--- config.mk ---
export PLATFORM = ihp-sg13g2
export DESIGN_NAME = ex_stage_flat
export DESIGN_NICKNAME = d
export VERILOG_FILES = /design/src/rtl/ex_stage_if.sv /design/src/rtl/ex_stage.sv /design/src/flat_wrapper.sv
export SDC_FILE = /design/constraint.sdc
export NUM_CORES = 2
export LEC_CHECK = 0
export BUFFER_PORTS_ARGS = -buffer_cell sg13g2_buf_2
export CAP_MARGIN = 20
export CORE_ASPECT_RATIO = 0.7
export CORE_MARGIN = 20
export CORE_UTILIZATION = 57
export CTS_CLUSTER_DIAMETER = 80
export DETAILED_ROUTE_END_ITERATION = 16
export PLACE_DENSITY = 0.76
export SKIP_LAST_GASP = 1
export SLEW_MARGIN = 15
export SYNTH_ARGS = -nofsm -noshare
export SYNTH_HDL_FRONTEND = slang
export SYNTH_SLANG_ARGS = --single-unit
--- constraint.sdc ---
create_clock -name clk -period 5 [get_ports clk]
set_clock_uncertainty 0.1 [all_clocks]
set_input_delay 0.25 -clock clk [delete_from_list [all_inputs] [get_ports clk]]
set_output_delay 0.25 -clock clk [all_outputs]
set_load 0.005 [all_outputs]
--- src/rtl/ex_stage_if.sv ---
// ----------------------------------------------------------------------------
// ex_stage_if
// Bundles the ID/EX inputs and EX/MEM outputs of the execute stage.
//   master : the pipeline side (drives the *_in fields, observes stall_out and
//            the registered *_out fields).
//   slave  : the execute stage itself.
// Signals:
//   instr_in, imm_in, val_rs_in, val_rt_in, pc_in (32), rwd_in (5),
//   opcode_in (6)                      - instruction presented by ID/EX
//   stall_out (1)                      - upstream must hold and not advance
//   instr_out, imm_out, val_rs_out, val_rt_out, pc_out, alu_res_out (32),
//   rwd_out (5), opcode_out (6)        - EX/MEM register contents
// ----------------------------------------------------------------------------
interface ex_stage_if;
    logic [31:0] instr_in;
    logic [31:0] imm_in;
    logic [31:0] val_rs_in;
    logic [31:0] val_rt_in;
    logic [4:0]  rwd_in;
    logic [5:0]  opcode_in;
    logic [31:0] pc_in;

    logic        stall_out;
    logic [31:0] instr_out;
    logic [31:0] imm_out;
    logic [31:0] val_rs_out;
    logic [31:0] val_rt_out;
    logic [31:0] pc_out;
    logic [4:0]  rwd_out;
    logic [5:0]  opcode_out;
    logic [31:0] alu_res_out;

    modport master (
        output instr_in, imm_in, val_rs_in, val_rt_in, rwd_in, opcode_in, pc_in,
        input  stall_out, instr_out, imm_out, val_rs_out, val_rt_out, pc_out,
               rwd_out, opcode_out, alu_res_out
    );

    modport slave (
        input  instr_in, imm_in, val_rs_in, val_rt_in, rwd_in, opcode_in, pc_in,
        output stall_out, instr_out, imm_out, val_rs_out, val_rt_out, pc_out,
               rwd_out, opcode_out, alu_res_out
    );
endinterface

--- src/rtl/ex_stage.sv ---
// ----------------------------------------------------------------------------
// ex_stage
// Execute stage of the 5-stage MIPS pipeline. Computes the ALU result or
// load/store address, owns HI/LO and an iterative (one bit per cycle)
// multiply/divide unit, and registers the EX/MEM fields for MEM.
// Ports:
//   clk    - pipeline clock, rising edge
//   rst_n  - asynchronous active-low reset
//   bus    - ex_stage_if.slave: ID/EX inputs, stall_out, EX/MEM outputs
// Parameters:
//   MD_CYCLES - BUSY iterations per mult/multu/div/divu (32 for 32-bit data)
// ----------------------------------------------------------------------------
module ex_stage #(
    parameter int MD_CYCLES = 32
) (
    input  logic       clk,
    input  logic       rst_n,
    ex_stage_if.slave  bus
);
    localparam int CNT_W = $clog2(MD_CYCLES) + 1;

    typedef enum logic [1:0] {IDLE, BUSY, DONE} md_state_t;

    md_state_t          state;
    logic [CNT_W-1:0]   cnt;
    logic [31:0]        hi_q, lo_q;
    logic [31:0]        md_a;      // multiplicand / divisor magnitude
    logic [31:0]        md_hi;     // partial product high / remainder
    logic [31:0]        md_lo;     // multiplier / dividend -> quotient
    logic               md_div, neg_lo, neg_hi, div_zero;
    logic [31:0]        rs_save;

    function automatic logic [31:0] mag32(input logic [31:0] v, input logic sgn);
        return (sgn && v[31]) ? (32'd0 - v) : v;
    endfunction

    function automatic logic [31:0] cneg32(input logic [31:0] v, input logic neg);
        return neg ? (32'd0 - v) : v;
    endfunction

    function automatic logic [63:0] cneg64(input logic [63:0] v, input logic neg);
        return neg ? (64'd0 - v) : v;
    endfunction

    // ---------------- decode ----------------
    logic [5:0]         funct;
    logic [4:0]         shamt;
    logic               is_r, is_md, md_sgn, mthi_we, mtlo_we;
    logic signed [31:0] rs_s, rt_s, imm_s;

    assign funct   = bus.instr_in[5:0];
    assign shamt   = bus.instr_in[10:6];
    assign is_r    = (bus.opcode_in == 6'h00);
    assign is_md   = is_r && (funct[5:2] == 4'b0110);  // 18h..1Bh
    assign md_sgn  = ~funct[0];                        // mult/div are signed
    assign rs_s    = bus.val_rs_in;
    assign rt_s    = bus.val_rt_in;
    assign imm_s   = bus.imm_in;

    // Reset gates the stall so upstream is released the instant rst_n drops.
    assign bus.stall_out = rst_n && (((state == IDLE) && is_md) || (state == BUSY));

    assign mthi_we = !bus.stall_out && is_r && (funct == 6'h11);
    assign mtlo_we = !bus.stall_out && is_r && (funct == 6'h13);

    // ---------------- ALU ----------------
    logic [31:0] alu_res;

    always_comb begin
        alu_res = '0;
        if (is_r) begin
            case (funct)
                6'h21:   alu_res = bus.val_rs_in + bus.val_rt_in;
                6'h23:   alu_res = bus.val_rs_in - bus.val_rt_in;
                6'h24:   alu_res = bus.val_rs_in & bus.val_rt_in;
                6'h25:   alu_res = bus.val_rs_in | bus.val_rt_in;
                6'h26:   alu_res = bus.val_rs_in ^ bus.val_rt_in;
                6'h27:   alu_res = ~(bus.val_rs_in | bus.val_rt_in);
                6'h2A:   alu_res = {31'd0, rs_s < rt_s};
                6'h2B:   alu_res = {31'd0, bus.val_rs_in < bus.val_rt_in};
                6'h00:   alu_res = bus.val_rt_in << shamt;
                6'h02:   alu_res = bus.val_rt_in >> shamt;
                6'h03:   alu_res = rt_s >>> shamt;
                6'h10:   alu_res = hi_q;
                6'h12:   alu_res = lo_q;
                default: alu_res = '0;
            endcase
        end else begin
            case (bus.opcode_in)
                6'h09:   alu_res = bus.val_rs_in + bus.imm_in;
                6'h0A:   alu_res = {31'd0, rs_s < imm_s};
                6'h0B:   alu_res = {31'd0, bus.val_rs_in < bus.imm_in};
                6'h0C:   alu_res = bus.val_rs_in & {16'd0, bus.instr_in[15:0]};
                6'h0D:   alu_res = bus.val_rs_in | {16'd0, bus.instr_in[15:0]};
                6'h0E:   alu_res = bus.val_rs_in ^ {16'd0, bus.instr_in[15:0]};
                6'h0F:   alu_res = {bus.instr_in[15:0], 16'd0};
                6'h23,
                6'h2B:   alu_res = bus.val_rs_in + bus.imm_in;
                6'h03:   alu_res = bus.pc_in + 32'd8;
                default: alu_res = '0;
            endcase
        end
    end

    // ---------------- mult/div iteration step ----------------
    logic [32:0] mul_sum, div_sh;
    logic        div_ge;
    logic [31:0] step_hi, step_lo, fin_hi, fin_lo;
    logic [63:0] prod;

    always_comb begin
        mul_sum = {1'b0, md_hi} + (md_lo[0] ? {1'b0, md_a} : 33'd0);
        div_sh  = {md_hi, md_lo[31]};
        div_ge  = (div_sh >= {1'b0, md_a});
        if (md_div) begin
            step_hi = div_ge ? 32'(div_sh - {1'b0, md_a}) : div_sh[31:0];
            step_lo = {md_lo[30:0], div_ge};
        end else begin
            step_hi = mul_sum[32:1];
            step_lo = {mul_sum[0], md_lo[31:1]};
        end

        // Sign fix-up on the value produced by the final step.
        prod = cneg64({step_hi, step_lo}, neg_lo);
        if (!md_div) begin
            fin_hi = prod[63:32];
            fin_lo = prod[31:0];
        end else if (div_zero) begin
            fin_hi = rs_save;
            fin_lo = 32'hFFFF_FFFF;
        end else begin
            fin_hi = cneg32(step_hi, neg_hi);
            fin_lo = cneg32(step_lo, neg_lo);
        end
    end

    // ---------------- mult/div FSM and HI/LO ----------------
    always_ff @(posedge clk or negedge rst_n) begin
        if (!rst_n) begin
            state    <= IDLE;
            cnt      <= '0;
            hi_q     <= '0;
            lo_q     <= '0;
            md_a     <= '0;
            md_hi    <= '0;
            md_lo    <= '0;
            md_div   <= 1'b0;
            neg_lo   <= 1'b0;
            neg_hi   <= 1'b0;
            div_zero <= 1'b0;
            rs_save  <= '0;
        end else begin
            case (state)
                IDLE: begin
                    if (is_md) begin
                        md_a     <= mag32(bus.val_rt_in, md_sgn);
                        md_lo    <= mag32(bus.val_rs_in, md_sgn);
                        md_hi    <= '0;
                        md_div   <= funct[1];
                        neg_lo   <= md_sgn && (bus.val_rs_in[31] ^ bus.val_rt_in[31]);
                        neg_hi   <= md_sgn && bus.val_rs_in[31];
                        div_zero <= funct[1] && (bus.val_rt_in == 32'd0);
                        rs_save  <= bus.val_rs_in;
                        cnt      <= '0;
                        state    <= BUSY;
                    end
                end
                BUSY: begin
                    md_hi <= step_hi;
                    md_lo <= step_lo;
                    cnt   <= cnt + 1'b1;
                    if (cnt == CNT_W'(MD_CYCLES - 1)) begin
                        hi_q  <= fin_hi;
                        lo_q  <= fin_lo;
                        state <= DONE;
                    end
                end
                default: state <= IDLE;  // DONE
            endcase
            if (mthi_we) hi_q <= bus.val_rs_in;
            if (mtlo_we) lo_q <= bus.val_rs_in;
        end
    end

    // ---------------- EX/MEM register ----------------
    always_ff @(posedge clk or negedge rst_n) begin
        if (!rst_n) begin
            bus.instr_out   <= '0;
            bus.imm_out     <= '0;
            bus.val_rs_out  <= '0;
            bus.val_rt_out  <= '0;
            bus.pc_out      <= '0;
            bus.rwd_out     <= '0;
            bus.opcode_out  <= '0;
            bus.alu_res_out <= '0;
        end else if (bus.stall_out) begin
            // Bubble: opcode 0 / rwd 0 means MEM neither stores nor writes back.
            bus.instr_out   <= '0;
            bus.imm_out     <= '0;
            bus.val_rs_out  <= '0;
            bus.val_rt_out  <= '0;
            bus.pc_out      <= '0;
            bus.rwd_out     <= '0;
            bus.opcode_out  <= '0;
            bus.alu_res_out <= '0;
        end else begin
            bus.instr_out   <= bus.instr_in;
            bus.imm_out     <= bus.imm_in;
            bus.val_rs_out  <= bus.val_rs_in;
            bus.val_rt_out  <= bus.val_rt_in;
            bus.pc_out      <= bus.pc_in;
            bus.rwd_out     <= bus.rwd_in;
            bus.opcode_out  <= bus.opcode_in;
            bus.alu_res_out <= alu_res;
        end
    end
endmodule
--- src/flat_wrapper.sv ---
// flat-port wrapper written by rule: the top's interface ports become plain ports
module ex_stage_flat 
#(
    parameter int MD_CYCLES = 32
)
  (clk, rst_n, bus_instr_in, bus_imm_in, bus_val_rs_in, bus_val_rt_in, bus_rwd_in, bus_opcode_in, bus_pc_in, bus_stall_out, bus_instr_out, bus_imm_out, bus_val_rs_out, bus_val_rt_out, bus_pc_out, bus_rwd_out, bus_opcode_out, bus_alu_res_out);
  ex_stage_if bus_i ();
  input  logic clk;
  input  logic rst_n;
  input wire logic [$bits(bus_i.instr_in)-1:0] bus_instr_in;
  input wire logic [$bits(bus_i.imm_in)-1:0] bus_imm_in;
  input wire logic [$bits(bus_i.val_rs_in)-1:0] bus_val_rs_in;
  input wire logic [$bits(bus_i.val_rt_in)-1:0] bus_val_rt_in;
  input wire logic [$bits(bus_i.rwd_in)-1:0] bus_rwd_in;
  input wire logic [$bits(bus_i.opcode_in)-1:0] bus_opcode_in;
  input wire logic [$bits(bus_i.pc_in)-1:0] bus_pc_in;
  output wire logic [$bits(bus_i.stall_out)-1:0] bus_stall_out;
  output wire logic [$bits(bus_i.instr_out)-1:0] bus_instr_out;
  output wire logic [$bits(bus_i.imm_out)-1:0] bus_imm_out;
  output wire logic [$bits(bus_i.val_rs_out)-1:0] bus_val_rs_out;
  output wire logic [$bits(bus_i.val_rt_out)-1:0] bus_val_rt_out;
  output wire logic [$bits(bus_i.pc_out)-1:0] bus_pc_out;
  output wire logic [$bits(bus_i.rwd_out)-1:0] bus_rwd_out;
  output wire logic [$bits(bus_i.opcode_out)-1:0] bus_opcode_out;
  output wire logic [$bits(bus_i.alu_res_out)-1:0] bus_alu_res_out;
  assign bus_i.instr_in = bus_instr_in;
  assign bus_i.imm_in = bus_imm_in;
  assign bus_i.val_rs_in = bus_val_rs_in;
  assign bus_i.val_rt_in = bus_val_rt_in;
  assign bus_i.rwd_in = bus_rwd_in;
  assign bus_i.opcode_in = bus_opcode_in;
  assign bus_i.pc_in = bus_pc_in;
  assign bus_stall_out = bus_i.stall_out;
  assign bus_instr_out = bus_i.instr_out;
  assign bus_imm_out = bus_i.imm_out;
  assign bus_val_rs_out = bus_i.val_rs_out;
  assign bus_val_rt_out = bus_i.val_rt_out;
  assign bus_pc_out = bus_i.pc_out;
  assign bus_rwd_out = bus_i.rwd_out;
  assign bus_opcode_out = bus_i.opcode_out;
  assign bus_alu_res_out = bus_i.alu_res_out;
  ex_stage #(.MD_CYCLES(MD_CYCLES)) u_core (.clk(clk), .rst_n(rst_n), .bus(bus_i));
endmodule
--- ihp-sg13g2_excerpts/config.mk ---
# Some lines of ihp-sg13g2/config.mk
# A value set with ?= is a default, which the design's own settings replace.
export DONT_USE_CELLS += \
sg13g2_lgcp_1 \
sg13g2_sighold \
sg13g2_slgcp_1 \
sg13g2_dfrbp_2
export IO_PLACER_V ?= Metal2
export IO_PLACER_H ?= Metal3
export MIN_ROUTING_LAYER    ?= Metal2
export MAX_ROUTING_LAYER    ?= Metal5
--- ihp-sg13g2_excerpts/tech.lef ---
# Some lines of ihp-sg13g2/lef/sg13g2_tech.lef
LAYER Metal2
  TYPE ROUTING ;
  DIRECTION VERTICAL ;
  PITCH 0.48 ;
  WIDTH 0.20 ;
END Metal2
LAYER Metal3
  TYPE ROUTING ;
  DIRECTION HORIZONTAL ;
  PITCH 0.42 ;
  WIDTH 0.20 ;
END Metal3
LAYER Metal4
  TYPE ROUTING ;
  DIRECTION VERTICAL ;
  PITCH 0.48 ;
  WIDTH 0.20 ;
END Metal4
LAYER Metal5
  TYPE ROUTING ;
  DIRECTION HORIZONTAL ;
  PITCH 0.42 ;
  WIDTH 0.20 ;
END Metal5
# Some lines of ihp-sg13g2/lef/sg13g2_stdcell.lef
SITE CoreSite
  CLASS CORE ;
  SIZE 0.48 BY 3.78 ;
END CoreSite
--- ihp-sg13g2_excerpts/setRC.tcl ---
# Some lines of ihp-sg13g2/setRC.tcl
# Resistance in kohm and capacitance in pF, per um of wire. Final timing uses extracted values instead.
set_layer_rc -layer Metal2 -resistance 2.53519E-03 -capacitance 1.69121E-04
set_layer_rc -layer Metal3 -resistance 1.54329E-03 -capacitance 1.82832E-04
set_layer_rc -layer Metal4 -resistance 6.31424E-04 -capacitance 1.66454E-04
set_layer_rc -layer Metal5 -resistance 6.84051E-04 -capacitance 8.57431E-05
set_wire_rc -signal -resistance 2.07259E-03 -capacitance 1.73072E-04
set_wire_rc -clock -resistance 2.48603E-03 -capacitance 1.44812E-04
--- ihp-sg13g2_excerpts/cells.lib ---
/* An excerpt, not the whole library; the values are those that the flow read. It holds, for a
   selection of cell families, the type with the most instances after synthesis. It also covers part
   of the worst setup path after synthesis. Delay tables are given for some arcs of that path, cut
   to the rows and columns near its slews and loads. Of an arc's conditions, only those that set its
   delay on the path are kept. Everything else is left out. */
/* ihp-sg13g2/lib/sg13g2_stdcell_typ_1p20V_25C.lib */
library (sg13g2_stdcell_typ_1p20V_25C) {
  delay_model : table_lookup;
  capacitive_load_unit (1,pf);
  leakage_power_unit : "1pW";
  time_unit : "1ns";
  voltage_unit : "1V";
  nom_temperature : 25;
  nom_voltage : 1.2;
  operating_conditions (sg13g2_stdcell_typ_1p20V_25C) {
    process : 1;
    temperature : 25;
    voltage : 1.2;
  }
  lu_table_template (TIMING_DELAY_7x7ds1) {
    variable_1 : input_net_transition;
    variable_2 : total_output_net_capacitance;
  }
  cell (sg13g2_a21o_1) {
    area : 12.7008;
    pin (X) {
      direction : "output";
      function : "((A1*A2)+B1)";
      timing () {
        related_pin : "A1";
        timing_sense : positive_unate;
        timing_type : combinational;
        when : "!B1";
        cell_rise (TIMING_DELAY_7x7ds1) {
          index_1 ("0.0186, 0.0966");
          index_2 ("0.001, 0.0234, 0.039");
          values ( \
            "0.0807687, 0.15146, 0.195473", \
            "0.116643, 0.187459, 0.231451" \
          );
        }
      }
    }
    pin (A1) {
      direction : "input";
      capacitance : 0.00271758;
    }
    pin (A2) {
      direction : "input";
      capacitance : 0.00280734;
    }
    pin (B1) {
      direction : "input";
      capacitance : 0.00263163;
    }
  }
  cell (sg13g2_and2_1) {
    area : 9.072;
    pin (X) {
      direction : "output";
      function : "(A*B)";
      timing () {
        related_pin : "B";
        timing_sense : positive_unate;
        timing_type : combinational;
        cell_rise (TIMING_DELAY_7x7ds1) {
          index_1 ("0.0186, 0.0966");
          index_2 ("0.001, 0.0234");
          values ( \
            "0.0708644, 0.139707", \
            "0.101782, 0.171414" \
          );
        }
      }
    }
    pin (A) {
      direction : "input";
      capacitance : 0.00254256;
    }
    pin (B) {
      direction : "input";
      capacitance : 0.00253612;
    }
  }
  cell (sg13g2_and4_1) {
    area : 14.5152;
    pin (X) {
      direction : "output";
      function : "(A*B*C*D)";
      timing () {
        related_pin : "B";
        timing_sense : positive_unate;
        timing_type : combinational;
        cell_rise (TIMING_DELAY_7x7ds1) {
          index_1 ("0.0186, 0.0966");
          index_2 ("0.001, 0.0234");
          values ( \
            "0.127583, 0.210797", \
            "0.157046, 0.240545" \
          );
        }
      }
    }
    pin (A) {
      direction : "input";
      capacitance : 0.00236977;
    }
    pin (B) {
      direction : "input";
      capacitance : 0.00249579;
    }
    pin (C) {
      direction : "input";
      capacitance : 0.00249119;
    }
    pin (D) {
      direction : "input";
      capacitance : 0.00249915;
    }
  }
  cell (sg13g2_buf_1) {
    area : 7.2576;
    cell_leakage_power : 110.317;
    pin (X) {
      direction : "output";
      function : "A";
    }
    pin (A) {
      direction : "input";
      capacitance : 0.00226339;
    }
  }
  cell (sg13g2_buf_2) {
    area : 9.072;
    pin (X) {
      direction : "output";
      function : "A";
      timing () {
        related_pin : "A";
        timing_sense : positive_unate;
        timing_type : combinational;
        cell_rise (TIMING_DELAY_7x7ds1) {
          index_1 ("0.0186, 0.0966");
          index_2 ("0.001, 0.0468");
          values ( \
            "0.0560683, 0.126202", \
            "0.0935084, 0.164723" \
          );
        }
      }
    }
    pin (A) {
      direction : "input";
      capacitance : 0.00261926;
    }
  }
  cell (sg13g2_dfrbpq_1) {
    area : 48.9888;
    cell_leakage_power : 510.516;
    pin (Q) {
      direction : "output";
      function : "IQ";
    }
    pin (CLK) {
      direction : "input";
      capacitance : 0.00276968;
    }
    pin (D) {
      direction : "input";
      capacitance : 0.00141962;
    }
    pin (RESET_B) {
      direction : "input";
      capacitance : 0.00508666;
    }
    ff (IQ,IQN) {
      clear : "RESET_B'";
      clocked_on : "CLK";
      next_state : "D";
    }
  }
  cell (sg13g2_nand2_1) {
    area : 7.2576;
    cell_leakage_power : 81.2456;
    pin (Y) {
      direction : "output";
      function : "!(A*B)";
    }
    pin (A) {
      direction : "input";
      capacitance : 0.00288593;
    }
    pin (B) {
      direction : "input";
      capacitance : 0.00297812;
    }
  }
  cell (sg13g2_nand4_1) {
    area : 10.8864;
    pin (Y) {
      direction : "output";
      function : "!(A*B*C*D)";
      timing () {
        related_pin : "D";
        timing_sense : negative_unate;
        timing_type : combinational;
        cell_fall (TIMING_DELAY_7x7ds1) {
          index_1 ("0.0186, 0.0966");
          index_2 ("0.001, 0.0234, 0.039");
          values ( \
            "0.0829563, 0.26089, 0.383439", \
            "0.108794, 0.289985, 0.412895" \
          );
        }
      }
    }
    pin (A) {
      direction : "input";
      capacitance : 0.00287103;
    }
    pin (B) {
      direction : "input";
      capacitance : 0.00301034;
    }
    pin (C) {
      direction : "input";
      capacitance : 0.00302907;
    }
    pin (D) {
      direction : "input";
      capacitance : 0.00299934;
    }
  }
  cell (sg13g2_nor2_1) {
    area : 7.2576;
    cell_leakage_power : 82.9235;
    pin (Y) {
      direction : "output";
      function : "!(A+B)";
    }
    pin (A) {
      direction : "input";
      capacitance : 0.00304068;
    }
    pin (B) {
      direction : "input";
      capacitance : 0.00291906;
    }
  }
  cell (sg13g2_nor4_1) {
    area : 10.8864;
    pin (Y) {
      direction : "output";
      function : "!(A+B+C+D)";
      timing () {
        related_pin : "C";
        timing_sense : negative_unate;
        timing_type : combinational;
        cell_rise (TIMING_DELAY_7x7ds1) {
          index_1 ("0.0186, 0.0966, 0.174");
          index_2 ("0.001, 0.0234");
          values ( \
            "0.0976314, 0.364548", \
            "0.121566, 0.390387", \
            "0.138547, 0.414868" \
          );
        }
      }
    }
    pin (A) {
      direction : "input";
      capacitance : 0.00298675;
    }
    pin (B) {
      direction : "input";
      capacitance : 0.003003;
    }
    pin (C) {
      direction : "input";
      capacitance : 0.00297233;
    }
    pin (D) {
      direction : "input";
      capacitance : 0.00283259;
    }
  }
  cell (sg13g2_o21ai_1) {
    area : 9.072;
    cell_leakage_power : 126.64;
    pin (Y) {
      direction : "output";
      function : "!((A1+A2)*B1)";
      timing () {
        related_pin : "A2";
        timing_sense : negative_unate;
        timing_type : combinational;
        cell_rise (TIMING_DELAY_7x7ds1) {
          index_1 ("0.0186, 0.0966");
          index_2 ("0.001, 0.0234");
          values ( \
            "0.0584838, 0.216364", \
            "0.0878974, 0.251992" \
          );
        }
      }
    }
    pin (A1) {
      direction : "input";
      capacitance : 0.00337155;
    }
    pin (A2) {
      direction : "input";
      capacitance : 0.0033406;
    }
    pin (B1) {
      direction : "input";
      capacitance : 0.00320963;
    }
  }
}
; ---- Use of the excerpt's cells after synthesis
[synth_cell_usage]
columns = cell, n, total_area_um2
row1 = o21ai_1, 654, 5933.1
row2 = nor2_1, 548, 3977.2
row3 = buf_1, 541, 3926.4
row4 = nand2_1, 541, 3926.4
row5 = dfrbpq_1, 407, 19938.4
row6 = and2_1, 178, 1614.8
row7 = buf_2, 121, 1097.7
row8 = a21o_1, 116, 1473.3
row9 = nand4_1, 68, 740.3
row10 = nor4_1, 48, 522.5
row11 = and4_1, 38, 551.6
row12 = other types (29), 2197, 25315.8
row13 = all cells, 5457, 69017.5

; ---- Worst setup path after synthesis, arc by arc
; No wires, ideal clock.
[synth_launch]
path_kind = input-to-reg
input_arrival_ns = 0.2500
[synth_path_arcs]
columns = cell, arc, edges, in_slew_ns, output_load_pF, arc_delay_ns, out_arrival_ns
row1 = buf_2, A to X, rise to rise, 0.0000, 0.0200, 0.0761, 0.3261
row2 = and4_1, B to X, rise to rise, 0.0513, 0.0027, 0.1461, 0.4722
row3 = buf_2, A to X, rise to rise, 0.0378, 0.0145, 0.0861, 0.5582
row4 = nand4_1, D to Y, rise to fall, 0.0419, 0.0105, 0.1668, 0.7250
row5 = nor2_2, B to Y, fall to rise, 0.1554, 0.0139, 0.1142, 0.8392
row6 = and4_1, D to X, rise to rise, 0.0962, 0.0027, 0.1737, 1.0129
row7 = buf_2, A to X, rise to rise, 0.0381, 0.0139, 0.0852, 1.0981
row8 = and4_1, D to X, rise to rise, 0.0406, 0.0027, 0.1537, 1.2518
row9 = buf_2, A to X, rise to rise, 0.0379, 0.0139, 0.0851, 1.3369
row10 = and4_1, D to X, rise to rise, 0.0406, 0.0077, 0.1724, 1.5093
row11 = and2_1, B to X, rise to rise, 0.0572, 0.0027, 0.0913, 1.6006
row12 = buf_2, A to X, rise to rise, 0.0260, 0.0133, 0.0786, 1.6791
row13 = and3_1, B to X, rise to rise, 0.0392, 0.0027, 0.1128, 1.7920
row14 = buf_2, A to X, rise to rise, 0.0311, 0.0139, 0.0818, 1.8738
row15 = and4_1, D to X, rise to rise, 0.0404, 0.0027, 0.1536, 2.0274
row16 = buf_2, A to X, rise to rise, 0.0381, 0.0113, 0.0813, 2.1087
row17 = nand3_1, C to Y, rise to fall, 0.0357, 0.0053, 0.0890, 2.1976
row18 = and3_1, C to X, fall to fall, 0.0752, 0.0030, 0.1022, 2.2999
row19 = nor4_1, C to Y, fall to rise, 0.0237, 0.0060, 0.1591, 2.4590
row20 = nand2_1, A to Y, rise to fall, 0.1630, 0.0032, 0.0766, 2.5356
row21 = o21ai_1, A2 to Y, fall to rise, 0.0561, 0.0027, 0.0849, 2.6205
row22 = a21o_1, A1 to X, rise to rise, 0.0690, 0.0033, 0.1112, 2.7317
row23 = o21ai_1, B1 to Y, rise to fall, 0.0305, 0.0014, 0.0356, 2.7673
[synth_capture]
arrival_ns = 2.7673
required_ns = 4.7752
setup_slack_ns = 2.0079

==> results.py <==
metrics = {
    "floorplanning": {
        "dieWidth_um": 456,
        "io_pins": 377,
        "fp-row-count": 76,
        "initial_core_util_pct": 57.8,
        "taps": 0,
        "fp.coreArea_sq_um": 119000,
        "dieArea_sq_um": 151000,
        "die_y_um": 331,
    },
    "grt": {
        "grt_pass1_wl_mm": 306,
        "first_global_vias": 40822,
        "gr-usage-all-layers_pct": 17.5,
        "antenna_found_initial": 0,
        "grt_overflow": 0,
        "grt_max_degree": 9,
    },
    "worst_setup_path": {
        "worstSetupStartpoint": "u_core.md_a[0]",
        "crit-reg2reg-launch": "u_core.md_a[0]",
        "r2r_cells": 19,
        "timing.rr.end": "u_core.hi_q[27]",
        "cp_data_required_time_ps": 5060,
        "critical_path_arrival_ps": 4590,
        "critPathCapture": "u_core.hi_q[27]",
        "cp-start-kind": "flop",
        "endpoint_kind": "flop",
        "critPathKind": "reg2reg",
        "r2r_setup_slack_ps": 470,
        "crit_fanout": 8,
    },
    "timing": {
        "drv_fanout": 0,
        "hold_viol_final": 0,
        "tightest_slew_ps": 800,
        "slew_violations": 0,
        "post-route-period-util_pct": 90.5,
        "finalWorstSetupSlack_ps": 474,
        "setup_viol": 0,
        "fin_crit_ps": 4530,
        "tns_ps": 0,
        "max_freq_ghz": 0.221,
        "slew-limit-headroom_pct": 68.1,
        "rsz0062_at_grt": "false",
    },
    "clock_tree": {
        "cts_setup_buffers": 0,
        "clk_path_buf_depth": 3,
        "cts_tree": "done",
        "cts.sinks": 407,
        "clock_latency_ps": 300,
        "cts-root-buf": "buf_16",
        "clk_pin_slew_worst_paths_ps": 30,
        "h-tree-depth": 3,
        "cts_buffers": 63,
    },
    "logic_synthesis": {
        "postSynthAreaPerCell_sq_um": 12.6,
        "synth_comb_area_leader": "simple AND/OR/NAND/NOR gates",
        "yosys.area.top_type_share_pct": 28.9,
        "synth_most_common_cell": "o21ai_1",
        "ys_seq_elements": 407,
        "synthTopCellsByArea": "dfrbpq_1 (29%), o21ai_1 (8.6%), nor2_1 (5.8%)",
        "synth_top_area_cell": "dfrbpq_1",
        "yosys_most_used_dff": "dfrbpq_1",
        "synth_compound_area_share_pct": 22.0,
        "synthMuxAreaShare_pct": 4.26,
        "synthesis.nets": 5630,
        "synth-simple-area-share_pct": 26.5,
        "synth_warnings": 1,
        "synth.distinct_cells": 40,
        "synthTopCellsByCount": "o21ai_1 (654), nor2_1 (548), buf_1 (541), nand2_1 (541), dfrbpq_1 (407)",
        "synth_xor_area_share_pct": 7.66,
        "synth_cells": 5457,
        "ys_seq_area_share_pct": 28.9,
        "syn_area_sq_um": 69000,
    },
    "route": {
        "drtIter0Drc": 3876,
        "viasPerCell": 7.31,
        "ant_nets": 0,
        "firstDrtPassIters": 6,
        "drc": 0,
        "drt-total-wl_mm": 214,
        "via_count": 42711,
        "wl_per_cell_um": 36.6,
    },
    "layout": {
        "drive_gt1_share_pct": 8.56,
        "area.growth.synth_to_final_pct": 8.45,
        "diodes": 0,
        "layout.cells.non_filler": 5843,
        "nets": 6009,
    },
    "placement": {
        "port_buffers": 376,
        "gp_congestion": 0.680,
        "dp_cells": 5696,
        "place_hpwl_mm": 173,
        "post-place-ws_ps": 703,
    },
    "run": {
        "max-cap-violations": 0,
    },
    "hold_path": {
        "hold_class": "in2reg",
    },
    "power_and_ir_drop": {
        "powerDensity_nw_per_um2": 127,
        "peakVddDrop_uv": 3610,
        "leakage_nw": 3220,
    },
    "run_status": {
        "status": "finished, final reports clean",
    },
}
## cells by family after synthesis
group           count (synthesis)
flops                         407
mux                           161
buf+inv                       943
simple gates                 2102
compound gates               1480
xor+xnor                      364
## stage by stage
| stage | instance area (sq um) | util [%] | hold slack (ps) | power [mW] |
|---|---|---|---|---|
| floorplan | 69000 | - | 160 | 5.84 |
| global placement | 70500 | 59.0 | 172 | 6.31 |
| CTS | 74900 | 62.7 | 0.225 | 9.39 |
| finish | 74900 | 62.7 | 54.9 | 9.51 |
| detailed placement | 70500 | 59.0 | 175 | 6.34 |
| global route | 74900 | 62.7 | 0.181 | 9.73 |
## power by group
group	switching [mW]	internal (mW)
clock network	1.06	1.99
logic	1.29	0.717
registers	0.0482	4.40
total	2.39	7.11
## how the worst min path moves through the flow
stage                               end               from  slack (ps)  cells past startpoint
6_report       u_core.bus.instr_out[15]   bus_instr_in[15]          50                      2
3_3_place_gp            u_core.md_a[25]    u_core.md_a[25]         170                      2
5_1_grt        u_core.bus.instr_out[15]   bus_instr_in[15]         0.2                      2
3_5_place_dp            u_core.md_a[25]    u_core.md_a[25]         170                      2
4_1_cts        u_core.bus.val_rt_out[4]   bus_val_rt_in[4]         0.2                      3
2_1_floorplan         u_core.rs_save[1]  u_core.rs_save[1]         160                      2
## worst max-delay path, stage by stage (launching register included)
cell	delay (ps)
dfrbpq_1	210
buf_1	150
nand2b_2	80
a221oi_1	180
nor3_2	100
o21ai_1	320
a21oi_2	250
a21o_1	180
a22oi_1	370
buf_1	220
or3_1	110
nand3_1	130
a221oi_1	480
and3_1	390
buf_1	220
nand4_1	300
o21ai_1	210
xor2_1	150
a22oi_1	70
a221oi_1	130
## timing repair
item                                   4_1_cts  5_1_grt
hold buffers                                75        0
endpoints found under the hold margin       75        0
gates resized for setup                      0        0
## final cells by class
| cell class | instances | area, sq um |
|---|---|---|
| Clock inverter | 2 | 16.3 |
| Sequential cell | 407 | 19900 |
| Clock buffer | 70 | 3110 |
| Fill cell | 6369 | 44600 |
| Multi-Input combinational cell | 4107 | 41700 |
| Timing Repair Buffer | 1045 | 8960 |
| Inverter | 212 | 1170 |
## metal layers
layer / track usage, % / share of wire [%] / vias to the layer above / routed length (um)
Metal5: 1.80 / 3.5 / - / 7380
Metal4: 0.922 / 7.3 / 335 / 15700
Metal3: 32.0 / 49 / 2707 / 106000
Metal2: 35.2 / 40 / 19981 / 84900
Metal1: - / - / 19688 / -
## layout by cell type (no fill, tap or decap), types with 6 or more instances in the layout
| cell type | instances |
|---|---|
| inv_2 | 11 |
| nand2_1 | 541 |
| mux2_1 | 160 |
| a21o_1 | 116 |
| or4_1 | 20 |
| xor2_1 | 136 |
| buf_2 | 377 |
| o21ai_1 | 654 |
| nand3_1 | 183 |
| and2_1 | 178 |
| buf_1 | 592 |
| nor3_2 | 10 |
| xnor2_1 | 228 |
| nor4_2 | 10 |
| nand4_1 | 68 |
| nor2b_1 | 83 |
| a221oi_1 | 183 |
| nor3_1 | 116 |
| a21oi_1 | 363 |
| buf_16 | 67 |
| dlygate4sd3_1 | 75 |
| nand2b_1 | 93 |
| nor2_1 | 548 |
| a21oi_2 | 6 |
| and3_1 | 51 |
| inv_1 | 202 |
| nor4_1 | 48 |
| nand3b_1 | 17 |
| or2_1 | 45 |
| a22oi_1 | 157 |
| and4_1 | 38 |
| dfrbpq_1 | 407 |
| or3_1 | 40 |
Note: power is estimated with default switching activity, not from simulation.
